$ cat config.mk
export PLATFORM = ihp-sg13g2
export DESIGN_NAME = otter_fetch_unit_flat
export DESIGN_NICKNAME = d
export VERILOG_FILES = /design/src/rtl/otter_fetch_unit_if.sv /design/src/rtl/otter_fetch_unit.sv /design/src/flat_wrapper.sv
export SDC_FILE = /design/constraint.sdc
export NUM_CORES = 1
export LEC_CHECK = 0
export BUFFER_PORTS_ARGS = -buffer_cell sg13g2_buf_2
export CORE_UTILIZATION = 60
export CTS_CLUSTER_SIZE = 7
export DETAILED_ROUTE_END_ITERATION = 7
export GPL_ROUTABILITY_DRIVEN = 0
export GPL_TIMING_DRIVEN = 0
export PLACE_DENSITY_LB_ADDON = 0.3
export SLEW_MARGIN = 30
export SYNTH_ARGS = -nofsm -noshare
export SYNTH_HDL_FRONTEND = slang
export SYNTH_SLANG_ARGS = --single-unit
$ cat constraint.sdc
create_clock -name clk -period 2.2 [get_ports clk]
set_input_delay 0.44 -clock clk [delete_from_list [all_inputs] [get_ports clk]]
set_output_delay 0.44 -clock clk [all_outputs]
set_load 0.005 [all_outputs]
$ cat src/rtl/otter_fetch_unit_if.sv
// otter_fetch_unit_if
//   Bundles the fetch unit's connections to the PC register, instruction memory
//   and decoder.
//   master : fetch unit side (drives PC_WE, MEM_RDEN/MEM_ADDR, IR/IR_PC/IR_VALID)
//   slave  : environment side (drives PC_COUNT, FLUSH, MEM_READY, MEM_DVALID,
//            MEM_DOUT, IR_READY)
interface otter_fetch_unit_if #(
  parameter int XLEN = 32
);
  logic [XLEN-1:0] PC_COUNT;
  logic            PC_WE;
  logic            FLUSH;
  logic            MEM_RDEN;
  logic [XLEN-1:0] MEM_ADDR;
  logic            MEM_READY;
  logic            MEM_DVALID;
  logic [XLEN-1:0] MEM_DOUT;
  logic [XLEN-1:0] IR;
  logic [XLEN-1:0] IR_PC;
  logic            IR_VALID;
  logic            IR_READY;

  modport master (
    input  PC_COUNT, FLUSH, MEM_READY, MEM_DVALID, MEM_DOUT, IR_READY,
    output PC_WE, MEM_RDEN, MEM_ADDR, IR, IR_PC, IR_VALID
  );

  modport slave (
    output PC_COUNT, FLUSH, MEM_READY, MEM_DVALID, MEM_DOUT, IR_READY,
    input  PC_WE, MEM_RDEN, MEM_ADDR, IR, IR_PC, IR_VALID
  );
endinterface

$ cat src/rtl/otter_fetch_unit.sv
// otter_fetch_unit
//   Instruction fetch front end. Issues one instruction read at a time from
//   PC_COUNT, pulses PC_WE when a request is accepted, and buffers returned
//   words with their PC in a DEPTH-entry FIFO for the decoder. FLUSH empties
//   the buffer and discards any response still in flight.
//   clk   : rising-edge clock
//   RST_N : asynchronous active-low reset
//   bus   : otter_fetch_unit_if.master (PC, memory and decoder signals)
//
//   state | meaning
//   IDLE  | no request outstanding; waiting for a free buffer slot
//   REQ   | read request presented, waiting for MEM_READY
//   WAIT  | request accepted, waiting for MEM_DVALID
module otter_fetch_unit #(
  parameter int DEPTH = 2,
  parameter int XLEN  = 32
) (
  input  logic               clk,
  input  logic               RST_N,
  otter_fetch_unit_if.master bus
);
  localparam int AW = $clog2(DEPTH);
  localparam int CW = AW + 1;

  typedef enum logic [1:0] {IDLE, REQ, WAIT} state_t;

  state_t          state_q, state_d;
  logic [CW-1:0]   count_q, count_d;
  logic [AW-1:0]   wr_ptr_q, rd_ptr_q;
  logic [XLEN-1:0] ir_mem [DEPTH];
  logic [XLEN-1:0] pc_mem [DEPTH];
  logic [XLEN-1:0] tag_q, ir_hold_q, ir_pc_hold_q;
  logic            drop_q, drop_d, tag_load;
  logic            push, pop, room, room_after, ir_valid;

  assign ir_valid   = (count_q != '0);
  assign room       = (count_q < CW'(DEPTH));
  // A response is kept only if no flush happened since (or during) its request.
  assign push       = (state_q == WAIT) && bus.MEM_DVALID && !drop_q && !bus.FLUSH;
  assign pop        = ir_valid && bus.IR_READY && !bus.FLUSH;
  assign room_after = (count_d < CW'(DEPTH));

  always_comb begin
    count_d = count_q;
    if (bus.FLUSH)          count_d = '0;
    else if (push && !pop)  count_d = count_q + CW'(1);
    else if (pop && !push)  count_d = count_q - CW'(1);
  end

  always_comb begin
    state_d      = state_q;
    drop_d       = drop_q;
    tag_load     = 1'b0;
    bus.MEM_RDEN = 1'b0;
    bus.PC_WE    = 1'b0;
    case (state_q)
      IDLE: if (room && !bus.FLUSH) state_d = REQ;
      REQ: begin
        bus.MEM_RDEN = 1'b1;
        if (bus.MEM_READY) begin
          tag_load  = 1'b1;
          drop_d    = bus.FLUSH;
          bus.PC_WE = !bus.FLUSH;
          state_d   = WAIT;
        end else if (bus.FLUSH) begin
          state_d = IDLE;
        end
      end
      WAIT: begin
        if (bus.FLUSH) drop_d = 1'b1;
        if (bus.MEM_DVALID) begin
          drop_d  = 1'b0;
          state_d = room_after ? REQ : IDLE;
        end
      end
      default: state_d = IDLE;
    endcase
  end

  always_ff @(posedge clk or negedge RST_N) begin
    if (!RST_N) begin
      state_q      <= IDLE;
      count_q      <= '0;
      drop_q       <= 1'b0;
      tag_q        <= '0;
      wr_ptr_q     <= '0;
      rd_ptr_q     <= '0;
      ir_hold_q    <= '0;
      ir_pc_hold_q <= '0;
    end else begin
      state_q <= state_d;
      count_q <= count_d;
      drop_q  <= drop_d;
      if (tag_load) tag_q <= bus.PC_COUNT;
      if (bus.FLUSH) begin
        wr_ptr_q <= '0;
        rd_ptr_q <= '0;
      end else begin
        if (push) wr_ptr_q <= wr_ptr_q + AW'(1);
        if (pop)  rd_ptr_q <= rd_ptr_q + AW'(1);
      end
      // Remember the head so IR/IR_PC keep their last value once the buffer empties.
      if (ir_valid) begin
        ir_hold_q    <= ir_mem[rd_ptr_q];
        ir_pc_hold_q <= pc_mem[rd_ptr_q];
      end
    end
  end

  always_ff @(posedge clk) begin
    if (push) begin
      ir_mem[wr_ptr_q] <= bus.MEM_DOUT;
      pc_mem[wr_ptr_q] <= tag_q;
    end
  end

  assign bus.MEM_ADDR = (state_q == REQ) ? bus.PC_COUNT : '0;
  assign bus.IR_VALID = ir_valid;
  assign bus.IR       = ir_valid ? ir_mem[rd_ptr_q] : ir_hold_q;
  assign bus.IR_PC    = ir_valid ? pc_mem[rd_ptr_q] : ir_pc_hold_q;
endmodule

$ cat src/flat_wrapper.sv
// flat-port wrapper written by rule: the top's interface ports become plain ports
module otter_fetch_unit_flat 
#(
  parameter int DEPTH = 2,
  parameter int XLEN  = 32
)
  (clk, RST_N, bus_PC_COUNT, bus_FLUSH, bus_MEM_READY, bus_MEM_DVALID, bus_MEM_DOUT, bus_IR_READY, bus_PC_WE, bus_MEM_RDEN, bus_MEM_ADDR, bus_IR, bus_IR_PC, bus_IR_VALID);
  otter_fetch_unit_if #(.XLEN(XLEN)) bus_i ();
  input  logic clk;
  input  logic RST_N;
  input wire logic [$bits(bus_i.PC_COUNT)-1:0] bus_PC_COUNT;
  input wire logic [$bits(bus_i.FLUSH)-1:0] bus_FLUSH;
  input wire logic [$bits(bus_i.MEM_READY)-1:0] bus_MEM_READY;
  input wire logic [$bits(bus_i.MEM_DVALID)-1:0] bus_MEM_DVALID;
  input wire logic [$bits(bus_i.MEM_DOUT)-1:0] bus_MEM_DOUT;
  input wire logic [$bits(bus_i.IR_READY)-1:0] bus_IR_READY;
  output wire logic [$bits(bus_i.PC_WE)-1:0] bus_PC_WE;
  output wire logic [$bits(bus_i.MEM_RDEN)-1:0] bus_MEM_RDEN;
  output wire logic [$bits(bus_i.MEM_ADDR)-1:0] bus_MEM_ADDR;
  output wire logic [$bits(bus_i.IR)-1:0] bus_IR;
  output wire logic [$bits(bus_i.IR_PC)-1:0] bus_IR_PC;
  output wire logic [$bits(bus_i.IR_VALID)-1:0] bus_IR_VALID;
  assign bus_i.PC_COUNT = bus_PC_COUNT;
  assign bus_i.FLUSH = bus_FLUSH;
  assign bus_i.MEM_READY = bus_MEM_READY;
  assign bus_i.MEM_DVALID = bus_MEM_DVALID;
  assign bus_i.MEM_DOUT = bus_MEM_DOUT;
  assign bus_i.IR_READY = bus_IR_READY;
  assign bus_PC_WE = bus_i.PC_WE;
  assign bus_MEM_RDEN = bus_i.MEM_RDEN;
  assign bus_MEM_ADDR = bus_i.MEM_ADDR;
  assign bus_IR = bus_i.IR;
  assign bus_IR_PC = bus_i.IR_PC;
  assign bus_IR_VALID = bus_i.IR_VALID;
  otter_fetch_unit #(.DEPTH(DEPTH), .XLEN(XLEN)) u_core (.clk(clk), .RST_N(RST_N), .bus(bus_i));
endmodule
# After elaboration in Yosys (flattened, before gate mapping)
# Memories as Yosys holds them, arrays and structs flattened.
# Index checks and enable logic that the tools add are counted.
[totals]
reg_bits = 103
latchBits = 0
ram_bits = 128
romBits = 0
output_inout_bits = 99
word_cells = 69
mem_count = 2
[classes]
n_addsub = 4
mul = 0
div_mod_pow = 0
order_cmp = 2
n_eq_ne = 7
shift = 0
muxes = 27
bitwise = 0
n_reduce_logical = 19
[mem_list]
columns = ["memory", "depth", "word_bits", "rd", "rd_clocked_by_memory_dff", "wr", "line_no", "text"]
rows = [
  ["u_core.ir_mem", 2, 32, 1, 0, 1, "otter_fetch_unit.sv:30", "logic [XLEN-1:0] ir_mem [DEPTH];"],
  ["u_core.pc_mem", 2, 32, 1, 0, 1, "otter_fetch_unit.sv:31", "logic [XLEN-1:0] pc_mem [DEPTH];"],
]
[ops]
columns = ["op", "count"]
rows = [
  ["32-bit two-way mux", 3],
  ["1-bit two-way mux", 15],
  ["2-bit two-way mux", 7],
  ["1-bit logical AND", 8],
  ["2-bit nonzero test", 4],
  ["3-bit != test (second input constant)", 2],
  ["2-bit case mux with 3 select lines", 1],
  ["3-bit AND reduction", 2],
  ["1-bit logical NOT", 4],
  ["2-bit less-than comparator (second input constant)", 2],
  ["2-bit != test (second input constant)", 2],
  ["1-bit adder (second input constant)", 2],
  ["2-bit by 1-bit adder with 2-bit output (second input constant)", 1],
  ["2-bit by 1-bit == test with 1-bit output (second input constant)", 1],
  ["2-bit == test (second input constant)", 1],
  ["2-bit logical NOT", 1],
  ["2-bit by 1-bit != test with 1-bit output (second input constant)", 1],
  ["1-bit case mux with 2 select lines", 1],
  ["2-bit by 1-bit subtractor with 2-bit output (second input constant)", 1],
]

# Depth between registers and ports, before layout
# Gate-level depths: netlist (run 1).
[logic_depth]
ltp_word = 13
depth_mapped = 6
ltp_nobuf = 5

# Least setup slack after synthesis (run 1)
# OpenSTA, ideal clock, no wires.
[synth_path]
kind = "in2reg"
from = "input bus_MEM_DVALID"
to = "memory u_core.pc_mem[1][2]"
arrival_time_ns = 1.159
required_time_ns = 2.077
slack_ns = 0.918
cell_stages = 6
n_path_buf = 2
path_cell_list = "nor2b_2 nand2_2 nor3_2 buf_8 buf_16 mux2_2"
[synth_between]
elab_chain_len = 5
[synth_lines]
columns = ["element", "line_no", "text"]
rows = [
  ["from (decl)", "flat_wrapper.sv:14", "input wire logic [$bits(bus_i.MEM_DVALID)-1:0] bus_MEM_DVALID;"],
  ["1-bit logical AND (3 in series)", "otter_fetch_unit.sv:39", "assign push = (state_q == WAIT) && bus.MEM_DVALID && !drop_q && !bus.FLUSH;"],
  ["1-bit two-way mux", "otter_fetch_unit.sv:111", "if (push) begin"],
  ["1-bit two-way mux (not written as such)", "otter_fetch_unit.sv:113", "pc_mem[wr_ptr_q] <= tag_q;"],
  ["to (decl)", "otter_fetch_unit.sv:31", ""],
]
# No other way between the ends.

# Final worst setup path (run 1)
[layout_path]
from = "register u_core.state_q[1]"
to = "memory u_core.ir_mem[1][25]"
[layout_between]
elab_chain_len = 6
[layout_lines]
columns = ["element", "line_no", "text"]
rows = [
  ["from (decl)", "otter_fetch_unit.sv:27", "state_t state_q, state_d;"],
  ["from (signal assigned)", "otter_fetch_unit.sv:91", "state_q <= state_d;"],
  ["2-bit == test", "otter_fetch_unit.sv:39", ""],
  ["1-bit logical AND (3 in series)", "otter_fetch_unit.sv:39", ""],
  ["1-bit two-way mux", "otter_fetch_unit.sv:111", ""],
  ["1-bit two-way mux (not written as such)", "otter_fetch_unit.sv:112", "ir_mem[wr_ptr_q] <= bus.MEM_DOUT;"],
  ["to (decl)", "otter_fetch_unit.sv:30", ""],
]
# No other way between the ends.

==> results.yml, run 1 <==
outcome:
  run_status: "finished, final reports clean"
logic_synthesis:
  synthCells: 777
  ys_ff_latch: 231
  yosysWarnings: 1
  yosysUniqueCellTypes: 28
  yosysTopAreaCell: "dfrbpq_1"
  ys_seq_area_share_pct: 62.3
  synth_area_leaders: "dfrbpq_1 62%, mux2_1 11%, mux2_2 5.8%, nor2b_1 3.4%, a21oi_1 3.4%"
  syn_area_per_cell_um2: 23.4
  synth-main-ff-cell: "dfrbpq_1"
  synth_area_um2: 18200
  synth_top_area_share_pct: 62.3
sta:
  max_slew.worst_pin.slew_ns: 0.664
  fanout_violations: 0
  fmax_mhz: 481
  tns_ns: 0
  setup_viol: 0
  maxSlewViolCount: 0
  fin_crit_sh_pct: 94.5
  worst_slack_ns: 0.122
  skew_ns: 0.00712
  slew_headroom_pct: 73.5
  hold_viol: 0
  post-route-min-period_ns: 2.08
global_routing:
  grt_pass1_vias: 7316
  grt_pass1_wl_mm: 55.5
  grt_antenna_before_repair: 0
  grt_max_degree: 9
  grt_usage_pct: 11.0
  grt_overflow: 0
clocking:
  cts.sinks: 231
  clkTransAtPathRegs_ns: 0.03
  tritoncts: "built"
  postCtsSetupBuffers: 0
  cts-root-buf: "buf_8"
  cts_max_path_buffers: 3
  cts_inserted_buffers: 42
  clk_latency_ns: 0.30
  htree_num_levels: 3
power_and_ir_drop:
  power.density_nw_per_um2: 622
  ir_drop_uv: 5340
  p_leak_nw: 600
worst_setup_path:
  worstPathArrival_ns: 2.26
  crit_chain: "nor2b_2, nand2_2, nor3_2, buf_8, buf_1, buf_16, buf_1, mux2_2"
  crit_required_ns: 2.38
  criticalPathCategory: "reg -> reg"
  crit_fanout: 8
  cp-start-kind: "register"
  crit_top_cell: "buf_1"
  cp_slowest_stage_delay_ns: 0.51
  slowest_stage: "buf_1"
  critical_path_buf_inv_count: 4
  critPathTopFamily: "buffers and inverters"
  crit_path_end_kind: "register"
floorplan:
  die_h_um: 209
  fp-row-count: 45
  core-area_um2: 29500
  pin_count: 169
  die_area_um2: 43700
  taps: 0
  die_w_um: 209
  initial_core_util_pct: 61.6
route:
  drc: 0
  drt-total-wl_mm: 36.5
  drt_first_pass_iters: 4
  drtAntennaViolNets: 0
  drt-initial-drc-count: 289
  wl_per_cell_um: 30.8
  vias: 6879
  post_drt_via_cell_ratio: 5.79
place:
  dp_hpwl_mm: 26.7
  port-buffer-count: 168
  placed_cells: 1139
  dpl_cell_area_um2: 21100
  place_ws_ns: -0.125
finish:
  area_delta_synth_final_pct: 27.5
  drive_gt1_share_pct: 27.3
  final_cells: 1188
  antenna_cells: 0
  fin_area_um2: 23100
  nFillCells: 1093
  nNetsFinal: 1253
run:
  maxCapViolations: 0
worst_hold_path:
  hold_path_class: "reg -> reg"
==> power breakdown <==
group	switching, mW	internal (mW)
logic	0.930	1.25
clock network	1.32	2.93
registers	0.442	7.53
total	2.69	11.7
==> path summary, 6_finish.rpt <==
check	to	start	cells past startpoint	slack, ns
setup / recovery	u_core.ir_mem[1][25]	u_core.state_q[1]	8	0.12
hold / removal	u_core.ir_hold_q[25]	u_core.ir_hold_q[25]	2	0.29
min in group asynchronous	u_core.tag_q[22]	RST_N	2	0.64
max in group asynchronous	u_core.ir_pc_hold_q[28]	RST_N	4	1.00
hold reg to reg	u_core.ir_hold_q[25]	u_core.ir_hold_q[25]	2	0.29
setup reg to reg	u_core.ir_mem[1][25]	u_core.state_q[1]	8	0.12
==> worst register-to-register path, stage delays in order, from the launching register on <==
cell      delay [ns]
dfrbpq_1        0.20
nor2b_2         0.18
nand2_2         0.13
nor3_2          0.11
buf_8           0.11
buf_1           0.51
buf_16          0.21
buf_1           0.26
mux2_2          0.24
==> layer usage <==
layer	global-route usage [%]	up-vias	wire [µm]
Metal2	29.2	3219	20700
Metal5	0	-	0
Metal4	0	0	570
Metal1	-	3537	-
Metal3	16.3	123	15300
==> metrics by stage <==
stage	hold WS, ns	power, mW	utilization, %
2_1_floorplan	0.283	9.24	-
3_3_place_gp	0.279	9.97	69.9
3_5_place_dp	0.283	10.1	71.6
4_1_cts	0.290	14.4	78.4
5_1_grt	0.295	14.9	78.5
6_report	0.291	14.4	78.5
==> cells by family (layout without fill, tap and decap cells) <==
family | after synthesis | count (layout) | share of synthesized area, %
buf+inv | 58 | 342 | 5.20
compound gates | 137 | 137 | 6.90
mux | 160 | 160 | 16.5
other cells | 1 | 128 | 0.0400
simple gates | 187 | 187 | 8.78
flops | 231 | 231 | 62.3
xor+xnor | 3 | 3 | 0.240
==> synth_stat cells (all sizes together) (2+ instances only) <==
master / n
a21oi: 68
and2: 33
buf: 53
dfrbpq: 231
inv: 5
mux2: 160
nand2: 68
nand4: 3
nor2: 7
nor2b: 71
nor3: 2
o21ai: 66
xnor2: 2
==> placed cells by master (no fill, tap or decap) <==
cell      count
nand2b_1      1
a22oi_1       1
and2_1       33
nor2b_2       2
xnor2_1       2
a21oi_1      68
nand4_1       3
buf_4         2
o21ai_1      66
mux2_2       53
tiehi       128
xor2_1        1
dfrbpq_1    231
nand3_1       1
nand2_1      67
a221oi_1      1
a21o_1        1
buf_2       201
nor2_1        7
nor2b_1      69
nor3_2        2
buf_8        11
inv_1         5
nand3b_1      1
buf_1        71
nand2_2       1
buf_16       52
mux2_1      107
==> sequential cells by signal, indices dropped and copies added, names as in the netlist <==
signal / cells
u_core.ir_hold_q: 32
u_core.wr_ptr_q: 1
u_core.ir_pc_hold_q: 32
u_core.state_q: 2
u_core.ir_mem: 64
u_core.pc_mem: 64
u_core.drop_q: 1
u_core.count_q: 2
u_core.tag_q: 32
u_core.rd_ptr_q: 1
==> area by class of cell <==
cell class / instances / area, µm² / area share (%)
Buffer: 53 / 916 / 3.96
Clock buffer: 49 / 2030 / 8.75
Inverter: 5 / 27.2 / 0.118
Multi-Input combinational cell: 487 / 5890 / 25.4
Sequential cell: 231 / 11300 / 48.9
Tie cell: 128 / 929 / 4.01
Timing Repair Buffer: 235 / 2040 / 8.83
==> repair_timing <==
item | CTS | global route
resized for setup | 2 | 14
endpoints found under the setup margin | 47 | 48
hold buffers | 0 | 0
No activity file was read; power rests on OpenSTA's default activity.
==> run 2, diff against run 1 <==
Clock period 2.2 ns to 2.6 ns, I/O delays scaled along.
==> run 2 against run 1 <==
Core utilization decreased by 0.11 points. Die area unchanged. Clock power decreased by 16%. Flip-flop and latch count unchanged. Final area decreased by 0.14%. Non-clock buffer count unchanged. Via count decreased by 0.35%. Largest cell class unchanged. Worst hold slack about the same. Sequential power decreased by 15%. Final cell count unchanged. Largest power group unchanged. Worst setup slack improved by 0.13 ns.
==> results.yml, run 2 (same netlist as run 1, synthesis figures left out) <==
finish:
  drive_gt1_share_pct: 26.0
  largestRegisters: "u_core.ir_mem: 64 flops, u_core.pc_mem: 64 flops"
  nNetsFinal: 1253
  mostFrequentLayoutCell: "dfrbpq_1"
  final_cells: 1188
  antenna_cells: 0
  layout_common_cells: "231 x dfrbpq_1, 187 x buf_2, 128 x tiehi, 107 x mux2_1, 86 x buf_1"
  fin_area_um2: 23100
  area_delta_synth_final_pct: 27.3
clocking:
  postCtsSetupBuffers: 0
  cts-root-buf: "buf_8"
  tritoncts: "built"
  postCtsHoldBufs: 0
  cts_max_path_buffers: 3
  clk_latency_ns: 0.30
  cts_inserted_buffers: 42
  cts.sinks: 231
  clkTransAtPathRegs_ns: 0.02
  htree_num_levels: 3
  cts_resized: 0
worst_setup_path:
  crit_path_end_kind: "output pin"
  cp-start-kind: "register"
  worstPathArrival_ns: 1.83
  critPathTopFamily: "buffers and inverters"
  crit_fanout: 8
  slowest_stage: "buf_1"
  criticalPathCategory: "reg -> out"
  crit_required_ns: 2.08
  cp_slowest_stage_delay_ns: 0.27
  critical_path_buf_inv_count: 6
  crit_chain: "buf_1, nor2_1, buf_2, buf_1, buf_2, buf_1, nand2_1, o21ai_1, buf_2"
global_routing:
  grt_usage_pct: 11.0
  grt_antenna_before_repair: 0
  grt_overflow: 0
  grt_pass1_vias: 7318
  grt_max_degree: 9
  grt_pass1_wl_mm: 55.4
floorplan:
  die_w_um: 209
  core-area_um2: 29500
  die_area_um2: 43700
  die_h_um: 209
  fp-row-count: 45
  initial_core_util_pct: 61.6
  taps: 0
  pin_count: 169
worst_hold_path:
  hold_path_class: "reg -> reg"
route:
  dr_wl_metal3_mm: 15.3
  wl_metal2_mm: 20.6
  drc: 0
  wl_metal4_um: 640
  wl_per_cell_um: 30.7
  post_drt_via_cell_ratio: 5.77
  drt-total-wl_mm: 36.5
  drt_first_pass_iters: 5
  drt-initial-drc-count: 338
  vias: 6855
  drtAntennaViolNets: 0
power_and_ir_drop:
  internal_power_mw: 9.90
  p_leak_nw: 601
  switchingPower_mw: 2.27
  clockPowerShare_pct: 29.5
  combPwrFrac_pct: 15.1
  power_mw: 12.2
  ir_drop_uv: 12300
  switching_share_pct: 18.7
  power.density_nw_per_um2: 527
  pwr-share-seq_pct: 55.4
outcome:
  run_status: "finished, final reports clean"
run:
  maxCapViolations: 0
place:
  dp_hpwl_mm: 26.7
  port-buffer-count: 168
  dpl_cell_area_um2: 21100
  placed_cells: 1139
sta:
  fanout_violations: 0
  fin_hold_ws_ns: 0.290
  tns_ns: 0
  fmax_mhz: 425
  post-route-min-period_ns: 2.35
  fin_crit_sh_pct: 90.4
  max_slew.worst_pin.slew_ns: 0.665
  slew_headroom_pct: 73.5
  maxSlewViolCount: 0
  hold_viol: 0
  skew_ns: 0.00586
  rsz0062_at_grt: "false"
  setup_viol: 0
[run 2: cell count changes in the layout (fill, tap and decap cells not counted)]
cell | previous run | this run
buf_4 | 2 | 1
buf_1 | 71 | 86
buf_2 | 201 | 187
[run 2: final cells by class]
| type | instances | area (µm²) |
|---|---|---|
| Buffer | 53 | 916 |
| Clock buffer | 49 | 2030 |
| Fill cell | 1097 | 6360 |
| Inverter | 5 | 27.2 |
| Multi-Input combinational cell | 487 | 5890 |
| Sequential cell | 231 | 11300 |
| Tie cell | 128 | 929 |
| Timing Repair Buffer | 235 | 2010 |
[run 2: metrics by stage]
stage,utilization [%],worst slack [ns]
after floorplan,-,1.22
after global placement,69.9,0.458
after detailed placement,71.6,0.195
after CTS,78.4,0.227
after global routing,78.4,0.0808
final,78.4,0.249
[run 2: worst paths after layout]
| kind | start | to | slack, ns | depth (start not counted) |
|---|---|---|---|---|
| worst min-delay path | u_core.ir_hold_q[25] | u_core.ir_hold_q[25] | 0.29 | 2 |
| max in group asynchronous | RST_N | u_core.ir_pc_hold_q[28] | 1.32 | 4 |
| worst min register to register | u_core.ir_hold_q[25] | u_core.ir_hold_q[25] | 0.29 | 2 |
| worst max register to register | u_core.state_q[1] | u_core.ir_mem[1][25] | 0.52 | 8 |
| min in group asynchronous | RST_N | u_core.tag_q[22] | 0.71 | 2 |
| worst max-delay path | u_core.count_q[1] | bus_IR[29] | 0.25 | 9 |
[run 2: worst register-to-register path: stages (launching register included)]
cell and delay (ns):
dfrbpq_1 0.20, nor2b_2 0.18, nand2_2 0.13, nor3_2 0.11
buf_8 0.11, buf_1 0.51, buf_16 0.21, buf_1 0.26
mux2_2 0.24
[run 2: power groups by stage]
stage               logic, mW  registers, mW  clock network [mW]
CTS                      1.85           6.75                3.60
finish                   1.84           6.75                3.59
floorplan                1.19           6.63                   0
global route             2.03           6.83                3.72
global placement         1.70           6.73                   0
detailed placement       1.81           6.77                   0
[run 2: metal layers]
| layer | global-route usage [%] | vias up | part of all wire (%) |
|---|---|---|---|
| Metal1 | - | 3541 | - |
| Metal2 | 29.2 | 3195 | 56 |
| Metal3 | 16.3 | 119 | 42 |
| Metal4 | 0 | 0 | 1.8 |
| Metal5 | 0 | - | 0 |
==> run 3, diff against run 2 <==
Settings changed: CORE_UTILIZATION 60 to 35, SLEW_MARGIN 30 to 0.
==> run 3 against run 2 <==
Sequential share of layout area is the same. Clock skew grew 0.0032 ns. Critical endpoint is now bus_IR_PC[22]. Non-clock buffer count is the same. Wire length grew 1.4%. Largest cell class unchanged. Largest power group unchanged.
==> results.yml, run 3 (same netlist as run 1, synthesis figures left out) <==
floorplan:
  die_w_um: 263
  taps: 0
  fp-row-count: 59
  core-area_um2: 50600
  die_h_um: 263
  die_area_um2: 69100
  initial_core_util_pct: 35.9
  pin_count: 169
finish:
  drive_gt1_share_pct: 26.0
  mostFrequentLayoutCell: "dfrbpq_1"
  fin_area_um2: 23100
  area_delta_synth_final_pct: 27.3
  largestRegisters: "u_core.ir_mem: 64 flops, u_core.pc_mem: 64 flops"
  antenna_cells: 0
  layout_common_cells: "231 x dfrbpq_1, 187 x buf_2, 128 x tiehi, 107 x mux2_1, 86 x buf_1"
  nNetsFinal: 1253
sta:
  max_slew.worst_pin.slew_ns: 0.660
  fin_crit_sh_pct: 87.5
  tns_ns: 0
  setup_viol: 0
  fin_hold_ws_ns: 0.288
  maxSlewViolCount: 0
  slew_headroom_pct: 73.7
  skew_ns: 0.00905
  post-route-min-period_ns: 2.28
  fmax_mhz: 440
  hold_viol: 0
  fanout_violations: 0
  rsz0062_at_grt: "false"
worst_setup_path:
  crit_fanout: 8
  cp-start-kind: "register"
  criticalPathCategory: "reg -> out"
  crit_path_end_kind: "output pin"
  worstPathArrival_ns: 1.76
  crit_required_ns: 2.08
route:
  drc: 0
  post_drt_via_cell_ratio: 5.51
  drt_first_pass_iters: 4
  vias: 6550
  drt-initial-drc-count: 206
  drt-total-wl_mm: 37.0
  drtAntennaViolNets: 0
  wl_per_cell_um: 31.1
outcome:
  run_status: "finished, final reports clean"
clocking:
  tritoncts: "built"
  clk_latency_ns: 0.30
  htree_num_levels: 3
  clkTransAtPathRegs_ns: 0.02
  postCtsSetupBuffers: 0
  cts_resized: 0
  cts_inserted_buffers: 42
  postCtsHoldBufs: 0
  cts.sinks: 231
  cts_max_path_buffers: 3
  cts-root-buf: "buf_8"
place:
  dpl_cell_area_um2: 21100
  port-buffer-count: 168
  dp_hpwl_mm: 28.6
global_routing:
  grt_pass1_wl_mm: 54.8
  grt_pass1_vias: 7414
  grt_usage_pct: 7.02
  grt_antenna_before_repair: 0
  grt_overflow: 0
  grt_max_degree: 11
run:
  maxCapViolations: 0
power_and_ir_drop:
  power.density_nw_per_um2: 525
  p_leak_nw: 1890
  power_mw: 12.1
  ir_drop_uv: 4280
worst_hold_path:
  hold_path_class: "reg -> reg"
[run 3: report_power, final]
| group | internal (mW) | switching [mW] | total, mW |
|---|---|---|---|
| clock | 2.48 | 1.14 | 3.62 |
| sequential | 6.37 | 0.338 | 6.71 |
| combinational | 1.05 | 0.748 | 1.80 |
[run 3: path summary, 6_finish.rpt]
kind / slack (ns) / depth (start not counted) / startpoint / end
setup / recovery: 0.32 / 9 / u_core.count_q[1] / bus_IR_PC[22]
hold reg to reg: 0.29 / 2 / u_core.ir_hold_q[8] / u_core.ir_hold_q[8]
min in group asynchronous: 0.78 / 3 / RST_N / u_core.tag_q[10]
setup reg to reg: 0.49 / 8 / u_core.state_q[1] / u_core.ir_mem[1][5]
hold / removal: 0.29 / 2 / u_core.ir_hold_q[8] / u_core.ir_hold_q[8]
max in group asynchronous: 1.12 / 5 / RST_N / u_core.tag_q[19]
[run 3: layer usage]
layer | vias to the layer above | routed length, µm | GRT usage [%]
Metal1 | 3548 | - | -
Metal4 | 0 | 134 | 0
Metal5 | - | 0 | 0
Metal2 | 2975 | 19700 | 16.4
Metal3 | 27 | 17100 | 12.0
[run 3: worst max-delay path: stages (launching register included)]
cell	delay, ns
dfrbpq_1	0.16
buf_1	0.11
nor2_1	0.12
buf_2	0.14
buf_1	0.25
buf_2	0.16
buf_1	0.19
nand2_1	0.09
o21ai_1	0.10
buf_2	0.14
[run 3: area by class of cell]
class | count | area [µm²]
inverters | 5 | 27.2
flip-flops and latches | 231 | 11300
multi-input cells | 487 | 5890
clock buffers | 49 | 2030
tie cells | 128 | 929
fillers | 2923 | 27500
repair buffers | 235 | 2010
plain buffers | 53 | 916
[run 3: stage by stage]
| step | utilization, % | setup slack [ns] | cells |
|---|---|---|---|
| after floorplan | - | 1.22 | 904 |
| after global placement | 40.7 | 0.366 | 1072 |
| after detailed placement | 41.6 | 0.0890 | 1138 |
| final | 45.7 | 0.325 | 1188 |
| after global routing | 45.7 | 0.0491 | 1188 |
| after CTS | 45.6 | 0.207 | 1187 |
